==> config.mk <==
export PLATFORM = asap7
export DESIGN_NAME = gram_param_flat
export DESIGN_NICKNAME = d
export VERILOG_FILES = /design/src/rtl/gram_param_if.sv /design/src/rtl/gram_param.sv /design/src/flat_wrapper.sv
export SDC_FILE = /design/constraint.sdc
export NUM_CORES = 1
export LEC_CHECK = 0
export ABC_AREA = 1
export BUFFER_PORTS_ARGS = -buffer_cell BUFx4_ASAP7_75t_R
export CAP_MARGIN = 10
export CORE_ASPECT_RATIO = 0.8
export CORE_UTILIZATION = 45
export CORNER = TC
export DETAILED_ROUTE_END_ITERATION = 8
export GPL_TIMING_DRIVEN = 0
export PLACE_DENSITY = 0.66
export SLEW_MARGIN = 25
export SYNTH_ARGS = -nofsm -noshare
export SYNTH_HDL_FRONTEND = slang
export SYNTH_SLANG_ARGS = --single-unit
==> constraint.sdc <==
# times in ps, capacitances in fF
create_clock -name relogio_in -period 250 [get_ports relogio_in]
set_clock_uncertainty 5 [all_clocks]
set_input_delay 12.5 -clock relogio_in [delete_from_list [all_inputs] [get_ports relogio_in]]
set_output_delay 12.5 -clock relogio_in [all_outputs]
set_load 2 [all_outputs]
==> src/rtl/gram_param_if.sv <==
// Bus bundle for gram_param: write/clear requests and address/data in, read data and busy flag out.
// The master side drives requests; the memory is the slave.
interface gram_param_if #(
  parameter int LARGURA      = 16,
  parameter int PROFUNDIDADE = 8
);
  localparam int END_W = $clog2(PROFUNDIDADE);

  logic             habilita_in;
  logic             limpa_in;
  logic [END_W-1:0] endereco_in;
  logic [LARGURA-1:0] dado_in;
  logic [LARGURA-1:0] dado_out;
  logic             ocupado_out;

  modport master (
    output habilita_in, limpa_in, endereco_in, dado_in,
    input  dado_out, ocupado_out
  );

  modport slave (
    input  habilita_in, limpa_in, endereco_in, dado_in,
    output dado_out, ocupado_out
  );
endinterface

==> src/rtl/gram_param.sv <==
// Parametrised single-port data memory with a hardware clear sweep after reset or on request,
// a busy flag, and either a combinational or a registered (write-first) read port.
module gram_param #(
  parameter int LARGURA      = 16,
  parameter int PROFUNDIDADE = 8,
  parameter int LEITURA_REG  = 0
) (
  input logic         relogio_in,
  input logic         reinicia_in,
  gram_param_if.slave bus
);
  localparam int END_W = $clog2(PROFUNDIDADE);
  localparam logic [END_W-1:0] LAST      = END_W'(PROFUNDIDADE - 1);
  localparam logic [END_W:0]   DEPTH_LIM = (END_W + 1)'(PROFUNDIDADE);

  typedef enum logic {LIMPANDO = 1'b0, PRONTO = 1'b1} state_t;

  state_t             state_reg, state_next;
  logic [END_W-1:0]   cont_reg, cont_next;
  logic [LARGURA-1:0] mem [PROFUNDIDADE];

  logic               addr_ok;
  logic               busy;
  logic               mem_we;
  logic [END_W-1:0]   mem_waddr;
  logic [LARGURA-1:0] mem_wdata;

  // Only non-power-of-2 depths can present an address past the last word.
  assign addr_ok = ({1'b0, bus.endereco_in} < DEPTH_LIM);

  always_ff @(posedge relogio_in) begin
    if (reinicia_in) begin
      state_reg <= LIMPANDO;
      cont_reg  <= '0;
    end else begin
      state_reg <= state_next;
      cont_reg  <= cont_next;
    end
  end

  always_comb begin
    state_next = state_reg;
    cont_next  = cont_reg;
    case (state_reg)
      LIMPANDO: begin
        if (cont_reg == LAST) begin
          state_next = PRONTO;
          cont_next  = '0;
        end else begin
          cont_next = cont_reg + 1'b1;
        end
      end
      PRONTO: begin
        if (bus.limpa_in) begin
          state_next = LIMPANDO;
          cont_next  = '0;
        end
      end
      default: begin
        state_next = LIMPANDO;
        cont_next  = '0;
      end
    endcase
  end

  // A clear request in PRONTO wins over a simultaneous user write.
  always_comb begin
    busy      = reinicia_in || (state_reg == LIMPANDO);
    mem_we    = 1'b0;
    mem_waddr = bus.endereco_in;
    mem_wdata = bus.dado_in;
    if (!reinicia_in) begin
      if (state_reg == LIMPANDO) begin
        mem_we    = 1'b1;
        mem_waddr = cont_reg;
        mem_wdata = '0;
      end else if (!bus.limpa_in && bus.habilita_in && addr_ok) begin
        mem_we = 1'b1;
      end
    end
  end

  always_ff @(posedge relogio_in) begin
    if (mem_we) begin
      mem[mem_waddr] <= mem_wdata;
    end
  end

  assign bus.ocupado_out = busy;

  generate
    if (LEITURA_REG != 0) begin : g_read_reg
      logic [LARGURA-1:0] rd_reg;

      always_ff @(posedge relogio_in) begin
        if (reinicia_in || (state_reg == LIMPANDO) || bus.limpa_in || !addr_ok) begin
          rd_reg <= '0;
        end else if (bus.habilita_in) begin
          rd_reg <= bus.dado_in;
        end else begin
          rd_reg <= mem[bus.endereco_in];
        end
      end

      assign bus.dado_out = rd_reg;
    end else begin : g_read_comb
      assign bus.dado_out = (busy || !addr_ok) ? '0 : mem[bus.endereco_in];
    end
  endgenerate
endmodule

==> src/flat_wrapper.sv <==
// flat-port wrapper written by rule: the top's interface ports become plain ports
module gram_param_flat 
#(
  parameter int LARGURA      = 16,
  parameter int PROFUNDIDADE = 8,
  parameter int LEITURA_REG  = 0
)
  (relogio_in, reinicia_in, bus_habilita_in, bus_limpa_in, bus_endereco_in, bus_dado_in, bus_dado_out, bus_ocupado_out);
  gram_param_if #(.LARGURA(LARGURA), .PROFUNDIDADE(PROFUNDIDADE)) bus_i ();
  input logic relogio_in;
  input logic reinicia_in;
  input wire logic [$bits(bus_i.habilita_in)-1:0] bus_habilita_in;
  input wire logic [$bits(bus_i.limpa_in)-1:0] bus_limpa_in;
  input wire logic [$bits(bus_i.endereco_in)-1:0] bus_endereco_in;
  input wire logic [$bits(bus_i.dado_in)-1:0] bus_dado_in;
  output wire logic [$bits(bus_i.dado_out)-1:0] bus_dado_out;
  output wire logic [$bits(bus_i.ocupado_out)-1:0] bus_ocupado_out;
  assign bus_i.habilita_in = bus_habilita_in;
  assign bus_i.limpa_in = bus_limpa_in;
  assign bus_i.endereco_in = bus_endereco_in;
  assign bus_i.dado_in = bus_dado_in;
  assign bus_dado_out = bus_i.dado_out;
  assign bus_ocupado_out = bus_i.ocupado_out;
  gram_param #(.LARGURA(LARGURA), .PROFUNDIDADE(PROFUNDIDADE), .LEITURA_REG(LEITURA_REG)) u_core (.relogio_in(relogio_in), .reinicia_in(reinicia_in), .bus(bus_i));
endmodule
==> results.sh <==
export IMPL_die_area_sq_um=332
export IMPL_worstHoldPathCells=5
export IMPL_r2r_end="u_core.mem[5][5]"
export IMPL_netlist_area_sq_um=118
export IMPL_period_share_pct=117
export IMPL_antenna_left=0
export IMPL_syn_avg_cell_area_sq_um=0.125
export IMPL_via_count=8957
export IMPL_placedCellCount=1090
export IMPL_nNetsFinal=1151
export IMPL_h_tree_depth=4
export IMPL_root_buffer="BUFx4"
export IMPL_cp_max_fo=6
export IMPL_ys_async_sr_fraction_pct=0
export IMPL_fin_ws_ps=-43.2
export IMPL_timing_reg2reg_setup_slack_ps=-34
export IMPL_worst_endpoint_arrival_ps=276
export IMPL_pin_count=40
export IMPL_grt_pass1_vias=8088
export IMPL_final_common_cell="OAI21x1"
export IMPL_hold_class="in -> reg"
export IMPL_cellLeakagePower_nw=146
export IMPL_chipHeight_um=16.5
export IMPL_largest_reg_flops=128
export IMPL_gp_congestion=0.582
export IMPL_final_max_slew_viol_count=0
export IMPL_tritoncts="built"
export IMPL_insertion_delay_ps=86
export IMPL_grt_pass1_wl_mm=4.49
export IMPL_pwr_share_clk_pct=27.1
export IMPL_grt_max_degree=17
export IMPL_yosysUniqueCellTypes=22
export IMPL_vdd_ir_drop_max_uv=6720
export IMPL_num_rows=53
export IMPL_grtUsageTotal_pct=11.2
export IMPL_rsz0062_at_grt="yes"
export IMPL_hold_violations=0
export IMPL_drt_initial_drc_count=135
export IMPL_cts_buffers=17
export IMPL_coreArea_sq_um=258
export IMPL_drv_cap=0
export IMPL_wl_mm=3.06
export IMPL_place_hpwl_mm=2.05
export IMPL_antennaDiodeCount=0
export IMPL_yosys_warnings=1
export IMPL_netlist_instances=948
export IMPL_r2r_cells=11
export IMPL_syn_nets=971
export IMPL_seqPwrFrac_pct=39.4
export IMPL_fmax_ghz=3.41
export IMPL_start_kind="flip-flop"
export IMPL_wire_per_inst_um=2.45
export IMPL_intPower_w=0.00183
export IMPL_min_to="u_core.mem[5][6]"
export IMPL_grt_overflow_total=0
export IMPL_synthFlopType="DFFHQNx1"
export IMPL_total_power_w=0.00273
export IMPL_critPathRequiredTime_ps=233
export IMPL_reg2reg_from="u_core.state_reg"
export IMPL_max_slew_margin_rel_pct=75.5
export IMPL_powerDensity_nw_per_um2=17500
export IMPL_whs_ps=1.22
export IMPL_worstSetupStartpoint="u_core.state_reg"
export IMPL_drive_gt1_share_pct=31.6
export IMPL_failed_checks="negative setup slack"
export IMPL_clkSlewWorstSetupHoldPaths_ps=16
export IMPL_cts_buffer_depth=2
export IMPL_viasPerCell=7.18
export IMPL_drc=0
export IMPL_instances_no_fill=1247
export IMPL_finalSetupViolCount=145
export IMPL_ys_seq_area_share_pct=32.6
export IMPL_p_comb_share_pct=33.5
export IMPL_period_needed_ps=293
export IMPL_switching_share_pct=32.8
export IMPL_critical_path_class="reg -> out"
export IMPL_hp_start="bus_dado_in[6]"
export IMPL_chipWidth_um=20.1
export IMPL_port_buffers=36
export IMPL_ys_seq_elements=132
export IMPL_p_switching_w=0.000894
export IMPL_mostFrequentLayoutCells="OAI21x1 (219), INVx1 (140), DFFHQNx1 (132)"
export IMPL_worst_slew_pin_slew_ps=78.3
export IMPL_status="finished, violations left"
export IMPL_worst_setup_path_end_kind="output port"
export IMPL_area_delta_synth_final_pct=32.0
export IMPL_clock_sinks=132
export IMPL_drt_pass1_iterations=4
export IMPL_floorplan_initialDensity_pct=45.8
==> power groups by stage <==
| stage | Combinational, W | Clock (W) | Sequential [W] |
|---|---|---|---|
| floorplan | 0.000697 | 0 | 0.00108 |
| global placement | 0.000766 | 0 | 0.00109 |
| detailed placement | 0.000772 | 0 | 0.00109 |
| CTS | 0.000877 | 0.000738 | 0.00107 |
| global route | 0.000960 | 0.000760 | 0.00108 |
| finish | 0.000915 | 0.000738 | 0.00107 |
==> cells in the mapped netlist (4+ instances only) <==
| cell | number | area, sq um |
|---|---|---|
| AND2x2 | 32 | 2.80 |
| AO21x1 | 66 | 5.77 |
| AOI211x1 | 17 | 2.97 |
| AOI21x1 | 19 | 2.22 |
| BUFx2 | 45 | 3.28 |
| BUFx3 | 21 | 1.84 |
| DFFHQNx1 | 132 | 38.5 |
| INVx1 | 150 | 6.56 |
| NAND2x1 | 90 | 7.87 |
| NAND2x2 | 5 | 0.729 |
| NAND3x1 | 83 | 13.3 |
| NOR2x1 | 37 | 3.24 |
| NOR2x2 | 4 | 0.583 |
| OA21x2 | 16 | 1.63 |
| OAI21x1 | 219 | 25.5 |
==> worst max-delay path, stage by stage, from the launching register on <==
cell      delay [ps]
DFFHQNx1          53
BUFx6f            25
NOR2x2            22
BUFx6f            29
OAI21x1           14
AOI21x1           20
BUFx4f            22
==> kinds of logic (layout without fill, tap and decap cells) <==
kind of cell / Yosys count / count (layout) / share of synthesized area (%)
compound gates: 339 / 339 / 32.5
simple gates: 252 / 253 / 24.2
buf+inv: 225 / 417 / 10.7
flops: 132 / 132 / 32.6
==> metal layers <==
metal	track usage (%)	up-vias	wire, um
M1	-	3422	-
M5	1.91	0	39
M4	3.02	47	343
M6	0	0	0
M3	21.4	550	1420
M2	28.1	4938	1250
M7	0	-	0
==> what timing repair did <==
action                     4_1_cts  5_1_grt
setup endpoints to repair      145      145
gates cloned                    23       10
setup buffers                   54       15
hold endpoints to repair       114        0
pin swaps                      124       61
gates resized for setup        224       65
hold buffers                    29        0
==> per-stage QoR <==
| step | setup slack (ps) | area [sq um] | util, % | setup TNS [ps] |
|---|---|---|---|---|
| global route | -51.0 | 156 | 60.4 | -5348 |
| floorplan | -22.8 | 119 | - | -1677 |
| detailed placement | -56.9 | 126 | 48.8 | -5437 |
| finish | -43.2 | 156 | 60.4 | -4314 |
| global placement | -56.5 | 126 | 48.8 | -5301 |
| CTS | -45.5 | 150 | 58.2 | -3372 |
==> area by class of cell <==
cell class,instances,area (sq um)
buffer,68,10.6
fill,1215,102
inverter,154,7.10
timing repair buffer,163,20.5
sequential,132,38.5
tap,106,3.09
clock buffer,29,5.72
clock inverter,3,0.219
multi-input combinational,592,70.2
==> how the worst max path moves through the flow <==
stage / to / slack [ps]
after floorplan: u_core.mem[0][10] / -23
after global placement: u_core.mem[2][7] / -57
after detailed placement: u_core.mem[2][7] / -57
after CTS: bus_dado_out[4] / -45
after global routing: bus_dado_out[4] / -51
final: bus_dado_out[4] / -43
Power figures use the tool's default switching activity.
